==> src/rtl/envelope_sequencer_if.sv <==
`default_nettype none
// ============================================================================
//  Module      : envelope_sequencer_if
//  Description : Command bus from the SPI slave to the envelope sequencer.
//                Carries the 16-bit command word, its strobe and the ready.
//  Revision    : 1.0 - initial release
// ============================================================================
interface envelope_sequencer_if;
   logic        cmd_valid;
   logic [15:0] cmd_data;
   logic        cmd_ready;

   modport master (output cmd_valid, output cmd_data, input  cmd_ready);
   modport slave  (input  cmd_valid, input  cmd_data, output cmd_ready);
endinterface
`default_nettype wire

==> src/rtl/envelope_sequencer.sv <==
`default_nettype none
// ============================================================================
//  Module      : envelope_sequencer
//  Description : Decodes 16-bit note/envelope commands and runs an ADSR
//                envelope on a prescaled tick, driving amp level, oscillator
//                pitch and a one-cycle oscillator restart pulse.
//                Optional macro CMD_CHANGE_DETECT_EN: accept a command whenever
//                the word changes instead of on cmd_valid strobes.
//  Revision    : 1.0 - initial release
// ============================================================================
module envelope_sequencer #(
   parameter int CLKSPEED = 48_000_000,
   parameter int TICK_HZ  = 1000
) (
   input  logic                 clk,
   input  logic                 rst_n,
   envelope_sequencer_if.slave  cmd,
   output logic [9:0]           amp,
   output logic [9:0]           freq_mod,
   output logic                 osc_restart,
   output logic                 gate,
   output logic [2:0]           state
);

   localparam int              c_period     = CLKSPEED / TICK_HZ;
   localparam int              c_pw         = (c_period > 1) ? $clog2(c_period) : 1;
   localparam logic [c_pw-1:0] c_presc_last = c_pw'(c_period - 1);

   localparam logic [3:0] c_op_note_on  = 4'h1;
   localparam logic [3:0] c_op_note_off = 4'h2;
   localparam logic [3:0] c_op_attack   = 4'h3;
   localparam logic [3:0] c_op_decay    = 4'h4;
   localparam logic [3:0] c_op_sustain  = 4'h5;
   localparam logic [3:0] c_op_release  = 4'h6;

   typedef enum logic [2:0] {
      ST_IDLE    = 3'd0,
      ST_ATTACK  = 3'd1,
      ST_DECAY   = 3'd2,
      ST_SUSTAIN = 3'd3,
      ST_RELEASE = 3'd4
   } env_state_t;

   env_state_t      r_state, w_state_nxt;
   logic [9:0]      r_amp, w_amp_nxt;
   logic            r_gate, w_gate_nxt;
   logic [c_pw-1:0] r_presc;
   logic            r_ready_pre, r_ready;
   logic [9:0]      r_attack, r_decay, r_sustain, r_release;
   logic [9:0]      r_freq;
   logic            r_osc_restart;

   logic            w_tick, w_accept, w_note_on, w_note_off;
   logic [3:0]      w_op;
   logic [9:0]      w_arg;
   logic [10:0]     w_attack_sum, w_above_sus;
   logic            unused_bits;

   assign w_tick = (r_presc == c_presc_last);
   assign w_op   = cmd.cmd_data[15:12];
   assign w_arg  = cmd.cmd_data[9:0];

`ifdef CMD_CHANGE_DETECT_EN
   logic [15:0] r_prev_data;

   // Previous word, only tracked once commands can be taken so nothing is lost
   always_ff @(posedge clk or negedge rst_n) begin
      if (!rst_n)       r_prev_data <= 16'h0000;
      else if (r_ready) r_prev_data <= cmd.cmd_data;
   end

   assign w_accept    = r_ready && (cmd.cmd_data != r_prev_data);
   assign unused_bits = ^{cmd.cmd_data[11:10], cmd.cmd_valid};
`else
   assign w_accept    = r_ready && cmd.cmd_valid;
   assign unused_bits = ^cmd.cmd_data[11:10];
`endif

   assign w_note_on  = w_accept && (w_op == c_op_note_on);
   assign w_note_off = w_accept && (w_op == c_op_note_off) &&
                       ((r_state == ST_ATTACK) || (r_state == ST_DECAY) ||
                        (r_state == ST_SUSTAIN));

   // 11-bit intermediates so neither direction can wrap before saturation
   assign w_attack_sum = {1'b0, r_amp} + {1'b0, r_attack};
   assign w_above_sus  = {1'b0, r_amp} - {1'b0, r_sustain};

   // Free-running tick prescaler, never disturbed by commands
   always_ff @(posedge clk or negedge rst_n) begin
      if (!rst_n)      r_presc <= '0;
      else if (w_tick) r_presc <= '0;
      else             r_presc <= r_presc + 1'b1;
   end

   // Two-stage ready so commands open up on the second edge after reset
   always_ff @(posedge clk or negedge rst_n) begin
      if (!rst_n) begin
         r_ready_pre <= 1'b0;
         r_ready     <= 1'b0;
      end else begin
         r_ready_pre <= 1'b1;
         r_ready     <= r_ready_pre;
      end
   end

   // Envelope state, level and gate registers
   always_ff @(posedge clk or negedge rst_n) begin
      if (!rst_n) begin
         r_state <= ST_IDLE;
         r_amp   <= 10'd0;
         r_gate  <= 1'b0;
      end else begin
         r_state <= w_state_nxt;
         r_amp   <= w_amp_nxt;
         r_gate  <= w_gate_nxt;
      end
   end

   // Next envelope state; note events pre-empt the tick update of that cycle
   always_comb begin
      w_state_nxt = r_state;
      w_amp_nxt   = r_amp;
      w_gate_nxt  = r_gate;
      if (w_note_on) begin
         w_state_nxt = ST_ATTACK;
         w_gate_nxt  = 1'b1;
      end else if (w_note_off) begin
         w_state_nxt = ST_RELEASE;
         w_gate_nxt  = 1'b0;
      end else begin
         case (r_state)
            ST_ATTACK: if (w_tick) begin
               if ((r_attack == 10'd0) || (w_attack_sum >= 11'd1023)) begin
                  w_amp_nxt   = 10'd1023;
                  w_state_nxt = ST_DECAY;
               end else begin
                  w_amp_nxt = w_attack_sum[9:0];
               end
            end
            ST_DECAY: if (w_tick) begin
               if ((r_decay == 10'd0) || (r_amp <= r_sustain) ||
                   (w_above_sus <= {1'b0, r_decay})) begin
                  w_amp_nxt   = r_sustain;
                  w_state_nxt = ST_SUSTAIN;
               end else begin
                  w_amp_nxt = r_amp - r_decay;
               end
            end
            ST_SUSTAIN: w_amp_nxt = r_sustain;
            ST_RELEASE: if (w_tick) begin
               if ((r_release == 10'd0) || (r_amp <= r_release)) begin
                  w_amp_nxt   = 10'd0;
                  w_state_nxt = ST_IDLE;
               end else begin
                  w_amp_nxt = r_amp - r_release;
               end
            end
            default: ;
         endcase
      end
   end

   // Command-loaded registers and the oscillator restart pulse
   always_ff @(posedge clk or negedge rst_n) begin
      if (!rst_n) begin
         r_attack      <= 10'd8;
         r_decay       <= 10'd4;
         r_sustain     <= 10'd768;
         r_release     <= 10'd2;
         r_freq        <= 10'd0;
         r_osc_restart <= 1'b0;
      end else begin
         r_osc_restart <= w_note_on;
         if (w_accept) begin
            case (w_op)
               c_op_note_on: r_freq    <= w_arg;
               c_op_attack:  r_attack  <= w_arg;
               c_op_decay:   r_decay   <= w_arg;
               c_op_sustain: r_sustain <= w_arg;
               c_op_release: r_release <= w_arg;
               default: ;
            endcase
         end
      end
   end

   assign cmd.cmd_ready = r_ready;
   assign amp           = r_amp;
   assign freq_mod      = r_freq;
   assign osc_restart   = r_osc_restart;
   assign gate          = r_gate;
   assign state         = r_state;

endmodule
`default_nettype wire

==> src/flat_wrapper.sv <==
// flat-port wrapper written by rule: the top's interface ports become plain ports
module envelope_sequencer_flat 
#(
   parameter int CLKSPEED = 48_000_000,
   parameter int TICK_HZ  = 1000
)
  (clk, rst_n, amp, freq_mod, osc_restart, gate, state, cmd_cmd_valid, cmd_cmd_data, cmd_cmd_ready);
  envelope_sequencer_if cmd_i ();
  input  logic clk;
  input  logic rst_n;
  output logic [9:0] amp;
  output logic [9:0] freq_mod;
  output logic osc_restart;
  output logic gate;
  output logic [2:0] state;
  input wire logic [$bits(cmd_i.cmd_valid)-1:0] cmd_cmd_valid;
  input wire logic [$bits(cmd_i.cmd_data)-1:0] cmd_cmd_data;
  output wire logic [$bits(cmd_i.cmd_ready)-1:0] cmd_cmd_ready;
  assign cmd_i.cmd_valid = cmd_cmd_valid;
  assign cmd_i.cmd_data = cmd_cmd_data;
  assign cmd_cmd_ready = cmd_i.cmd_ready;
  envelope_sequencer #(.CLKSPEED(CLKSPEED), .TICK_HZ(TICK_HZ)) u_core (.clk(clk), .rst_n(rst_n), .cmd(cmd_i), .amp(amp), .freq_mod(freq_mod), .osc_restart(osc_restart), .gate(gate), .state(state));
endmodule
==> config.mk <==
export PLATFORM = asap7
export DESIGN_NAME = envelope_sequencer_flat
export DESIGN_NICKNAME = d
export VERILOG_FILES = /design/src/rtl/envelope_sequencer_if.sv /design/src/rtl/envelope_sequencer.sv /design/src/flat_wrapper.sv
export SDC_FILE = /design/constraint.sdc
export NUM_CORES = 1
export LEC_CHECK = 0
export ABC_CLOCK_PERIOD_IN_PS = 419
export BUFFER_PORTS_ARGS = -buffer_cell BUFx2_ASAP7_75t_R
export CAP_MARGIN = 30
export CORE_AREA = 2 2 16.2 16.4
export CORNER = BC
export DETAILED_ROUTE_END_ITERATION = 6
export DIE_AREA = 0 0 18.2 18.4
export GPL_ROUTABILITY_DRIVEN = 1
export MAX_ROUTING_LAYER = M5
export PLACE_DENSITY = 0.68
export SETUP_SLACK_MARGIN = 5.0
export SYNTH_ARGS = -nofsm -noshare
export SYNTH_HDL_FRONTEND = slang
export SYNTH_SLANG_ARGS = --single-unit
==> constraint.sdc <==
# times in ps, capacitances in fF
create_clock -name clk -period 419 [get_ports clk]
set_input_delay 0 -clock clk [delete_from_list [all_inputs] [get_ports clk]]
set_output_delay 0 -clock clk [all_outputs]
set_load 0.5 [all_outputs]
# Yosys cells after proc, flatten, opt, wreduce, memory -nomap -nowiden
# Index checks and enable logic that the tools add are counted.
# W data, S select, Z words.
[word_totals]
register_bits = 83
inputBits = 19
output_inout_bits = 26
elab_cells = 85
[op_classes]
add_sub_neg = 5
n_lt_le_gt_ge = 4
eq_ne = 20
muxes = 19
n_bitwise = 2
reduce_logical = 23
[op_table]
columns = ["operator", "n"]
rows = [
  ["$mux W10", 6],
  ["$pmux W10 S4", 1],
  ["$logic_not A10 Y1", 3],
  ["$mux W3", 8],
  ["$le A10 B10 Y1", 2],
  ["$sub A10 B10 Y10", 2],
  ["$add A16 B1 Y16 const B", 1],
  ["$eq A16 B16 Y1 const B", 1],
  ["$mux W16", 1],
  ["$ne A4 B1 Y1 const B", 4],
  ["$eq A4 B3 Y1 const B", 3],
  ["$add A10 B10 Y11", 1],
  ["$ge A11 B10 Y1 const B", 1],
  ["$le A11 B10 Y1", 1],
  ["$sub A10 B10 Y11", 1],
  ["$reduce_and A2 Y1", 5],
  ["$pmux W3 S3", 1],
  ["$eq A4 B2 Y1 const B", 2],
  ["$ne A4 B2 Y1 const B", 2],
  ["$reduce_and A7 Y1", 1],
  ["$eq A3 B2 Y1 const B", 2],
  ["$logic_or A1 B1 Y1", 6],
  ["$ne A2 B1 Y1 const B", 3],
  ["$reduce_and A6 Y1", 1],
  ["other kinds (9)", 14],
]

# Logic depth before layout (Yosys ltp)
# Gate-level depths: netlist (run 1).
[depth]
word_depth = 8
depth_mapped = 21
depth_no_buf = 20

# Worst setup path after synthesis (run 1)
# OpenSTA, ideal clock, no wires.
[synth_timing]
path_kind = "flip-flop to flip-flop"
from = "register u_core.r_amp[0] (netlist: u_core.amp[0])"
to = "register u_core.r_state[0] (netlist: u_core.state[0])"
setup_ps = 14.6
arrival_time_ps = 447.6
t_required_ps = 404.4
path_slack_ps = -43.3
path_stages_with_launch = 22
path_buffers = 1
period_less_slack_ps = 462.3
cell_sequence = "DFFASRHQNx1 BUFx6f OR2x2 FAx1 INVx1 MAJx2 OA221x2 AOI211x1 MAJx2 OAI21x1 OA21x2 INVx1 FAx1 XNOR2x2 XNOR2x2 OR5x1 OR5x1 OA21x2 AND4x1 OR4x1 AOI21x1 OA21x2"
[synth_via]
elab_chain_cells = 5
elab_cells_between_ends = 14
classes_between = "add/sub (2); order compare (4); eq/ne (3); reduce/logical (5)"
[synth_rtl]
columns = ["item", "line_no", "source"]
rows = [
  ["start: declaration", "envelope_sequencer.sv:45", "logic [9:0] r_amp, w_amp_nxt;"],
  ["start signal: assignment", "envelope_sequencer.sv:114", "r_amp <= w_amp_nxt;"],
  ["$add A10 B10 Y11 (tied with other cells)", "envelope_sequencer.sv:85", "assign w_attack_sum = {1'b0, r_amp} + {1'b0, r_attack};"],
  ["$ge A11 B10 Y1 (tied with other cells)", "envelope_sequencer.sv:133", "if ((r_attack == 10'd0) || (w_attack_sum >= 11'd1023)) begin"],
  ["$logic_or A1 B1 Y1, on equally long branches", "envelope_sequencer.sv:133, envelope_sequencer.sv:141", ""],
  ["$ne A4 B2 Y1 (no source line)", "--", ""],
  ["$reduce_and A7 Y1 (no source line) (*)", "--", ""],
  ["end signal: assignment", "envelope_sequencer.sv:113", "r_state <= w_state_nxt;"],
  ["end: declaration", "envelope_sequencer.sv:44", "env_state_t r_state, w_state_nxt;"],
]
# Every way passes the cells marked *; elsewhere a longest branch is shown, timed or not.
# A chain may end at the register's enable or synchronous reset.

# Worst setup path after layout (run 1)
[layout_timing]
from = "register u_core.r_attack[0]"
to = "register u_core.r_state[0] (netlist: u_core.state[0])"
[layout_via]
elab_chain_cells = 5
elab_cells_between_ends = 6
classes_between = "add/sub (1); order compare (1); eq/ne (1); reduce/logical (3)"
[layout_rtl]
columns = ["item", "line_no", "source"]
rows = [
  ["start: declaration", "envelope_sequencer.sv:49", "logic [9:0] r_attack, r_decay, r_sustain, r_release;"],
  ["start signal: assignment", "envelope_sequencer.sv:177", "c_op_attack: r_attack <= w_arg;"],
  ["$add A10 B10 Y11", "envelope_sequencer.sv:85", ""],
  ["$ge A11 B10 Y1", "envelope_sequencer.sv:133", ""],
  ["$logic_or A1 B1 Y1 (*)", "envelope_sequencer.sv:133", ""],
  ["$ne A4 B2 Y1 (no source line) (*)", "--", ""],
  ["$reduce_and A7 Y1 (no source line) (*)", "--", ""],
]
# Marks and branches as above.

==> results.json, run 1 <==
{
  "violations": "negative setup slack",
  "ioPinCount": 45,
  "htreeDepth": 3,
  "start_util_pct": 48.7,
  "clock_latency_ps": 49,
  "seq_power_share_pct": 20.3,
  "timing.setup.tns_ps": -18.3,
  "layout.nets": 895,
  "wirelength_mm": 2.19,
  "vdd_drop_max_mv": 4.85,
  "dp_slack_ps": -28.6,
  "p_clk_share_pct": 10.3,
  "via_per_inst": 7.28,
  "cts_buffer_depth": 2,
  "fp.dieArea_um2": 335,
  "grt.total_usage_pct": 10.3,
  "cts_buffers": 9,
  "drtIter0Drc": 233,
  "fin_crit_ps": 437,
  "grt-ovfl-total": 0,
  "synthCells": 708,
  "area_delta_synth_final_pct": 14.3,
  "synth.distinct_cells": 46,
  "hp-class": "in2reg",
  "path_buf_inv": 2,
  "synth_ff_type": "DFFASRHQNx1",
  "multi_input_area_um2": 57.9,
  "pwr-share-comb_pct": 69.4,
  "yosys_warnings": 1,
  "worstPathArrival_ps": 473,
  "gp_congestion": 0.702,
  "grt_first_pass_wirelength_mm": 3.41,
  "grt_pass1_vias": 6604,
  "critical_path.top_delay_family": "simple AND/OR/NAND/NOR gates",
  "placement_rows": 52,
  "synthAdderAreaFrac_pct": 6.64,
  "grt_max_degree": 64,
  "ys_seq_area_share_pct": 32.6,
  "synth_xor_area_share_pct": 12.8,
  "cp-start-kind": "flip-flop",
  "n_antenna_cell": 0,
  "power_leakage_nw": 65.5,
  "max_stage_delay_ps": 44,
  "yosysTopAreaCell": "DFFASRHQNx1",
  "setup_viol": 1,
  "worst_slew_pin_slew_ps": 153,
  "critPathMostFrequentCell": "OA21x2",
  "cts_tree": "done",
  "post-route-period-util_pct": 104,
  "syn_area_per_cell_um2": 0.137,
  "worstSetupEndpointType": "flip-flop",
  "intPower_mw": 1.23,
  "whs_ps": 2.11,
  "synth-compound-area-share_pct": 19.9,
  "p_per_area_nw_per_um2": 18800,
  "drcViolationCount": 0,
  "coreArea_um2": 199,
  "dp_hpwl_mm": 1.68,
  "dieHeight_um": 18.4,
  "die_w_um": 18.2,
  "seq_area_um2": 31.5,
  "synth-seq-cells": 83,
  "slew_viol_final": 0,
  "cap_violations": 0,
  "crit_path_max_fanout": 3,
  "crit_chain": "OR2x2, FAx1, INVx1, MAJx2, OA221x2, AOI211x1, MAJx2, OAI21x1, OA21x2, INVx2, FAx1, XNOR2x2, XNOR2x2, OR5x1, OR5x1, OA21x2, AND4x1, OR4x1, AOI21x1, OA21x2",
  "status": "complete, but fails checks",
  "drive_gt1_share_pct": 43.7,
  "synth_top_area_share_pct": 32.6,
  "async_flop_share_pct": 100,
  "synth_simple_gate_area_share_pct": 20.5,
  "crit_slowest_cell": "DFFASRHQNx1",
  "synth_area_leaders": "DFFASRHQNx1, XNOR2x2, NAND2x1, OA21x2, XOR2x2",
  "io_buffers": 42,
  "cts_sinks": 83,
  "ant_nets": 0,
  "p_sw_share_pct": 40.9,
  "maxSlewHeadroom_pct": 52.2,
  "worstPathRequired_ps": 455,
  "fin_util_pct": 55.6,
  "p_sw_uw": 849,
  "dr.pass1.iters": 6,
  "finClkSkew_ps": 3.65,
  "fill_cells": 1002,
  "clkSlewWorstSetupHoldPaths_ps": 19,
  "wl_per_cell_um": 2.23,
  "syn_area_um2": 96.7,
  "fin_ws_ps": -18.3,
  "criticalPathCategory": "reg2reg",
  "rsz0062_at_grt": "true",
  "hold_viol": 0,
  "synth_comb_area_leader": "simple AND/OR/NAND/NOR gates",
  "clock-root-buffer": "BUFx4",
  "route.vias.total": 7115,
  "reg2reg_slack_ps": -18,
  "fmax_ghz": 2.29
}
## Yosys cell counts, types with 4 or more instances
cell         number
AND2x2           38
AND3x1           15
AND4x1           24
AO21x1           31
AO221x1           8
AO22x1            7
AOI211x1          5
AOI21x1          13
AOI22x1           5
BUFx2            35
BUFx3             9
DFFASRHQNx1      83
FAx1              7
INVx1            71
INVx2             5
MAJx2            38
NAND2x1          72
NOR2x1            8
OA211x2          11
OA21x2           53
OA22x2            4
OAI21x1          12
OR2x2            10
OR3x1            22
OR4x1             9
OR5x1             9
XNOR2x2          44
XOR2x2           32
## flip-flops by register name (all words and copies together) (netlist names)
register	count
u_core.amp	10
u_core.cmd.cmd_ready	1
u_core.freq_mod	10
u_core.gate	1
u_core.osc_restart	1
u_core.r_attack	10
u_core.r_decay	10
u_core.r_presc	16
u_core.r_ready_pre	1
u_core.r_release	10
u_core.r_sustain	10
u_core.state	3
## worst min-delay path: stages
cell	delay, ps
BUFx2	12
OR3x1	13
INVx1	5
AND5x1	20
AO21x1	15
## per-layer routing
layer  routed length (um)  GRT usage [%]
M7                      0              -
M6                      0              -
M5                     43           1.48
M4                    219           2.40
M3                   1120           16.6
M2                    798           17.8
## what timing repair did
item	in CTS	in global routing
endpoints found under the setup margin	6	6
hold buffers	42	4
pin swaps	17	4
setup buffers	4	1
gates resized for setup	2	0
endpoints found under the hold margin	79	25
## kinds of logic after synthesis
group	count (synthesis)
XOR/XNOR	77
flip-flops	83
other	1
AND/OR/NAND/NOR	214
adder cells (fa/ha/maj)	45
AO/OA/AOI/OAI	163
buffers and inverters	125
## power groups by stage
stage	logic (mW)	clock network, mW	registers [mW]
global route	1.49	0.224	0.425
detailed placement	1.41	0	0.428
floorplan	1.30	0	0.386
global placement	1.39	0	0.426
CTS	1.43	0.214	0.420
finish	1.44	0.215	0.420
## final timing paths
path,cells past startpoint,startpoint,endpoint
max,20,u_core.r_attack[0],u_core.state[0]
min,5,cmd_cmd_data[14],u_core.state[2]
max reg2reg,20,u_core.r_attack[0],u_core.state[0]
min reg2reg,1,u_core.r_ready_pre,u_core.cmd.cmd_ready
min in group asynchronous,5,rst_n,u_core.r_attack[9]
max in group asynchronous,6,rst_n,u_core.r_decay[2]
## through the flow
step	instance area, um2	power [mW]	cells
2_1_floorplan	100	1.69	791
3_3_place_gp	104	1.82	911
3_5_place_dp	104	1.84	911
4_1_cts	110	2.07	973
5_1_grt	110	2.14	978
6_report	110	2.07	978
## layout make-up
type / instances / area share, %
well taps: 104 / 2.75
flip-flops and latches: 83 / 28.5
clock buffers: 14 / 1.60
inverters: 78 / 3.22
multi-input cells: 499 / 52.4
repair buffers: 114 / 8.08
clock inverters: 2 / 0.158
tie cells: 84 / 3.33
## cells in the final DEF, fill, tap and decap left out, drive strengths merged, types with 5 or more instances in the layout
cell type	instances
OR2	10
OR4	9
AOI22	5
OAI21	12
NOR2	8
DFFASRHQN	83
XOR2	32
OR3	22
XNOR2	45
AO221	8
OA21	53
AND3	15
AOI211	5
FA	7
AO22	7
AOI21	13
BUF	128
OR5	9
INV	80
OA211	11
TIEHI	84
NAND2	73
AO21	32
AND2	39
MAJ	38
AND4	24
Power figures use the tool's default switching activity.
==> run 2: changes to the inputs <==
Settings changed: RECOVER_POWER set to 50.
==> run 2 against run 1 <==
  * The flow still finishes with violations (negative setup slack)
  * Critical path type unchanged
  * Final area down 0.24%
  * Clock skew about the same
  * Clock power about the same
  * Register-to-register slack about the same
  * Wire length up 0.23%
  * Fmax up 0.18%
  * Largest cell class unchanged
  * Combinational power about the same
  * Non-clock buffer count unchanged
  * Via count up 0.83%
==> results.json, run 2 (synthesis results as in run 1) <==
{
  "crit_path_max_fanout": 3,
  "worstSetupEndpointType": "flip-flop",
  "dp_hpwl_mm": 1.68,
  "start_util_pct": 48.7,
  "hp-class": "in2reg",
  "drcViolationCount": 0,
  "worstPathArrival_ps": 473,
  "route.vias.total": 7174,
  "cts_tree": "done",
  "dr_wl_m4_um": 214,
  "fin_ws_ps": -17.5,
  "area_delta_synth_final_pct": 14.0,
  "dieHeight_um": 18.4,
  "clock_latency_ps": 50,
  "grtUsagem2_pct": 17.8,
  "wl_m2_um": 799,
  "die_w_um": 18.2,
  "via_per_inst": 7.34,
  "power_leakage_nw": 65.2,
  "largest_reg_flops": 16,
  "final_cell_mix": "BUFx2, TIEHIx1, DFFASRHQNx1",
  "grt-ovfl-total": 0,
  "cap_violations": 0,
  "grt_max_degree": 64,
  "maxSlewHeadroom_pct": 52.0,
  "dr.pass1.iters": 6,
  "finalInstanceArea_um2": 110,
  "grt.total_usage_pct": 10.3,
  "hold_viol": 0,
  "ioPinCount": 45,
  "drive_gt1_share_pct": 43.7,
  "worst_slew_pin_slew_ps": 154,
  "grt_pass1_vias": 6604,
  "final_common_cell": "BUFx2",
  "criticalPathCategory": "reg2reg",
  "fmax_ghz": 2.29,
  "setup_viol": 1,
  "grt.busiest_layer": "M2",
  "worstPathRequired_ps": 455,
  "rsz0062_at_grt": "true",
  "max_stage_delay_ps": 44,
  "critical_path.top_delay_family": "simple AND/OR/NAND/NOR gates",
  "htreeDepth": 3,
  "status": "complete, but fails checks",
  "cts_buffer_depth": 2,
  "wirelength_mm": 2.19,
  "critPathMostFrequentCell": "OA21x2",
  "crit_slowest_cell": "DFFASRHQNx1",
  "use_m4_pct": 2.40,
  "p_total_mw": 2.07,
  "ant_nets": 0,
  "fin_crit_ps": 436,
  "vdd_drop_max_mv": 4.84,
  "final_cells": 978,
  "cp-start-kind": "flip-flop",
  "n_antenna_cell": 0,
  "largest-register": "u_core.r_presc",
  "placed_cell_area_um2": 104,
  "slew_viol_final": 0,
  "finClkSkew_ps": 3.68,
  "layout.nets": 895,
  "coreArea_um2": 199,
  "post-route-period-util_pct": 104,
  "drtIter0Drc": 198,
  "cts_sinks": 83,
  "cts_buffers": 9,
  "fp.dieArea_um2": 335,
  "dpl.cell_count": 911,
  "violations": "negative setup slack",
  "p_per_area_nw_per_um2": 18800,
  "gp_congestion": 0.702,
  "crit_chain": "OR2x2, FAx1, INVx1, MAJx2, OA221x2, AOI211x1, MAJx2, OAI21x1, OA21x2, INVx2, FAx1, XNOR2x2, XNOR2x2, OR5x1, OR5x1, OA21x2, AND4x1, OR4x1, AOI21x1, OA21x2",
  "clkSlewWorstSetupHoldPaths_ps": 19,
  "path_buf_inv": 2,
  "placement_rows": 52,
  "io_buffers": 42,
  "clock-root-buffer": "BUFx4",
  "wl_per_cell_um": 2.24,
  "grt_first_pass_wirelength_mm": 3.41,
  "m3_usage_pct": 16.6,
  "route.m3.wl_mm": 1.13
}
## run 2: changes by cell type in the layout (fill, tap and decap cells not counted)
cell / previous run / this run
BUFx16f: 1 / 0
BUFx2: 90 / 92
BUFx3: 25 / 24
## run 2: path summary, 6_finish.rpt
kind,cells after the start,to,slack [ps],start
setup / recovery,20,u_core.state[0],-17,u_core.r_attack[0]
hold / removal,5,u_core.state[2],2,cmd_cmd_data[14]
setup reg to reg,20,u_core.state[0],-17,u_core.r_attack[0]
hold reg to reg,1,u_core.cmd.cmd_ready,31,u_core.r_ready_pre
max in group asynchronous,6,u_core.r_decay[2],293,rst_n
min in group asynchronous,5,u_core.r_attack[9],4,rst_n
## run 2: metrics by stage
step / setup slack [ps] / hold slack [ps] / TNS [ps] / util, %
2_1_floorplan: -34.6 / -25.8 / -54.2 / -
4_1_cts: -24.5 / 0.118 / -78.6 / 55.3
3_5_place_dp: -28.6 / 20.6 / -73.2 / 52.6
6_report: -17.5 / 1.59 / -17.5 / 55.5
3_3_place_gp: -21.0 / 20.6 / -34.8 / 52.6
5_1_grt: -27.6 / 0.151 / -73.2 / 55.5
## run 2: power breakdown
group	switching [mW]	internal (mW)	leakage, nW	total (mW)
sequential	0.0879	0.332	9.91	0.420
combinational	0.655	0.783	53.7	1.44
clock	0.106	0.108	1.59	0.214
## run 2: layer usage
layer  up-vias  part of all wire [%]
M1        2636                     -
M2        4085                    36
M3         408                    52
M4          45                   9.8
M5           0                   2.0
M6           0                     0
M7           -                     0
## run 2: final cells by class
| type | instances | area [um2] |
|---|---|---|
| multi-input cells | 499 | 57.9 |
| repair buffers | 114 | 8.66 |
| inverters | 78 | 3.56 |
| fillers | 1005 | 88.5 |
| clock inverters | 2 | 0.175 |
| tie cells | 84 | 3.67 |
| flip-flops and latches | 83 | 31.5 |
| well taps | 104 | 3.03 |
| clock buffers | 14 | 1.76 |
## run 2: repair_timing
| action | 4_1_cts | 5_1_grt |
|---|---|---|
| pin swaps | 17 | 4 |
| gates resized for setup | 2 | 0 |
| hold buffers | 42 | 4 |
| endpoints found under the setup margin | 6 | 6 |
| setup buffers | 4 | 1 |
| hold endpoints to repair | 79 | 25 |
## run 2: worst register-to-register path, stage by stage, from the launching register on
cell and delay, ps:
DFFASRHQNx1 44, OR2x2 22, FAx1 20, INVx1 9, MAJx2 21, OA221x2 24, AOI211x1 13, MAJx2 22
OAI21x1 8, OA21x2 14, INVx2 7, FAx1 16, XNOR2x2 26, XNOR2x2 26, OR5x1 30, OR5x1 26
OA21x2 20, AND4x1 14, OR4x1 30, AOI21x1 13, OA21x2 18
==> run 3: changes to the inputs <==
Settings changed: CELL_PAD_IN_SITES_DETAIL_PLACEMENT set to 0, CELL_PAD_IN_SITES_GLOBAL_PLACEMENT set to 1, CORE_AREA 2 2 16.2 16.4 to 2 2 16.8 17, DIE_AREA 0 0 18.2 18.4 to 0 0 18.8 19, PLACE_DENSITY 0.68 to 0.76.
==> run 3 against run 2 <==
  * Fmax decreased by 0.46%
  * Sequential cell count is the same
  * Non-clock buffer count rose by 4
  * Highest routed layer unchanged
  * Combinational power about the same
  * Worst hold slack got worse by 3.8 ps
  * The run ends with negative hold slack, negative setup slack unresolved
  * Largest power group unchanged
==> results.json, run 3 (synthesis results as in run 1) <==
{
  "fp.dieArea_um2": 357,
  "fin_ws_ps": -19.5,
  "setup_viol": 5,
  "cts_sinks": 83,
  "worstReg2RegStart": "u_core.r_attack[0]",
  "largest_reg_flops": 16,
  "vdd_drop_max_mv": 5.06,
  "final_cells": 986,
  "pwr-share-comb_pct": 70.5,
  "via_per_inst": 7.13,
  "power_leakage_nw": 65.4,
  "dieHeight_um": 19,
  "drcViolationCount": 0,
  "coreArea_um2": 215,
  "intPower_mw": 1.19,
  "slew_viol_final": 0,
  "grt.total_usage_pct": 9.78,
  "cp-start-kind": "flip-flop",
  "cap_violations": 0,
  "dp_slack_ps": -30.3,
  "grt_pass1_vias": 6613,
  "layout.nets": 899,
  "dpl.cell_count": 917,
  "clkSlewWorstSetupHoldPaths_ps": 20,
  "die_w_um": 18.8,
  "p_clk_share_pct": 9.0,
  "final_cell_mix": "BUFx2, TIEHIx1, DFFASRHQNx1",
  "dr.pass1.iters": 4,
  "wirelength_mm": 2.21,
  "cts_buffers": 9,
  "final_common_cell": "BUFx2",
  "seq_power_share_pct": 20.5,
  "finClkSkew_ps": 5.42,
  "whs_ps": -2.21,
  "reg2reg_to": "u_core.state[0]",
  "violations": "negative hold slack, negative setup slack",
  "placement_rows": 54,
  "crit_start": "u_core.r_attack[0]",
  "grt_first_pass_wirelength_mm": 3.45,
  "cts_buffer_depth": 2,
  "start_util_pct": 45.0,
  "dp_hpwl_mm": 1.72,
  "fin_crit_ps": 439,
  "cts_tree": "done",
  "worstPathRequired_ps": 456,
  "rsz0062_at_grt": "true",
  "grt_max_degree": 49,
  "maxSlewHeadroom_pct": 41.8,
  "drive_gt1_share_pct": 44.0,
  "crit_path_max_fanout": 3,
  "hold_viol": 3,
  "ant_nets": 0,
  "status": "complete, but fails checks",
  "worstPathArrival_ps": 476,
  "gp_congestion": 0.698,
  "wl_per_cell_um": 2.24,
  "fmax_ghz": 2.28,
  "criticalPathCategory": "reg2reg",
  "route.vias.total": 7026,
  "grt-ovfl-total": 0,
  "htreeDepth": 3,
  "worstSetupEndpointType": "flip-flop",
  "p_sw_uw": 862,
  "n_antenna_cell": 0,
  "r2r_cells": 20,
  "area_delta_synth_final_pct": 14.4,
  "io_buffers": 42,
  "drtIter0Drc": 187,
  "hp-class": "in2async",
  "p_sw_share_pct": 42.1,
  "ioPinCount": 45,
  "largest-register": "u_core.r_presc",
  "clock_latency_ps": 51,
  "clock-root-buffer": "BUFx4",
  "reg2reg_slack_ps": -20,
  "worst_slew_pin_slew_ps": 186,
  "p_per_area_nw_per_um2": 18500,
  "post-route-period-util_pct": 105
}
[run 3: changes by cell type in the layout (fill, tap and decap cells not counted), sizes merged]
cell / delta
INV: +3
CKINVDC: +1
[run 3: per-layer routing]
metal / vias up / wire, um / track usage [%]
M2: 3982 / 838 / 16.8
M3: 352 / 1150 / 15.8
M6: 0 / 0 / -
M7: - / 0 / -
M5: 0 / 53 / 1.70
M4: 47 / 173 / 2.03
M1: 2645 / - / -
[run 3: worst max path at each step]
stage,endpoint
finish,u_core.state[0]
detailed placement,u_core.state[0]
CTS,u_core.state[0]
global route,u_core.state[0]
global placement,u_core.state[0]
floorplan,u_core.state[0]
[run 3: worst max-delay path, stage by stage (launching register included)]
cell and delay, ps:
DFFASRHQNx1 45, OR2x2 22, FAx1 21, INVx1 9, MAJx2 22, OA221x2 23
AOI211x1 13, MAJx2 22, OAI21x1 8, OA21x2 14, INVx2 7, FAx1 17
XNOR2x2 26, XNOR2x2 26, OR5x1 30, OR5x1 26, OA21x2 20, AND4x1 14
OR4x1 30, AOI21x1 12, OA21x2 18
[run 3: timing repair]
action / 4_1_cts / 5_1_grt
resized for setup: 2 / 2
hold buffers: 46 / 0
pin swaps: 18 / 4
setup buffers: 5 / 3
endpoints found under the hold margin: 99 / 0
setup endpoints to repair: 6 / 6
[run 3: stage by stage]
stage	cell area (um2)	power [mW]	util (%)	TNS, ps
6_report	111	2.05	51.4	-57.4
5_1_grt	111	2.12	51.4	-132
4_1_cts	110	2.04	51.4	-93.0
3_5_place_dp	105	1.84	48.7	-84.5
3_3_place_gp	105	1.83	48.7	-36.2
2_1_floorplan	100	1.69	-	-54.2
[run 3: area by class of cell]
type | instances | area (um2)
fillers | 1161 | 104
multi-input cells | 499 | 57.9
flip-flops and latches | 83 | 31.5
repair buffers | 118 | 9.08
tie cells | 84 | 3.67
inverters | 78 | 3.56
well taps | 108 | 3.15
clock buffers | 10 | 0.991
clock inverters | 6 | 0.802
[run 3: power groups by stage]
| stage | combinational, mW | clock, mW | sequential, mW |
|---|---|---|---|
| finish | 1.44 | 0.185 | 0.419 |
| global route | 1.50 | 0.197 | 0.425 |
| CTS | 1.44 | 0.187 | 0.419 |
| detailed placement | 1.41 | 0 | 0.427 |
| global placement | 1.40 | 0 | 0.426 |
| floorplan | 1.30 | 0 | 0.386 |
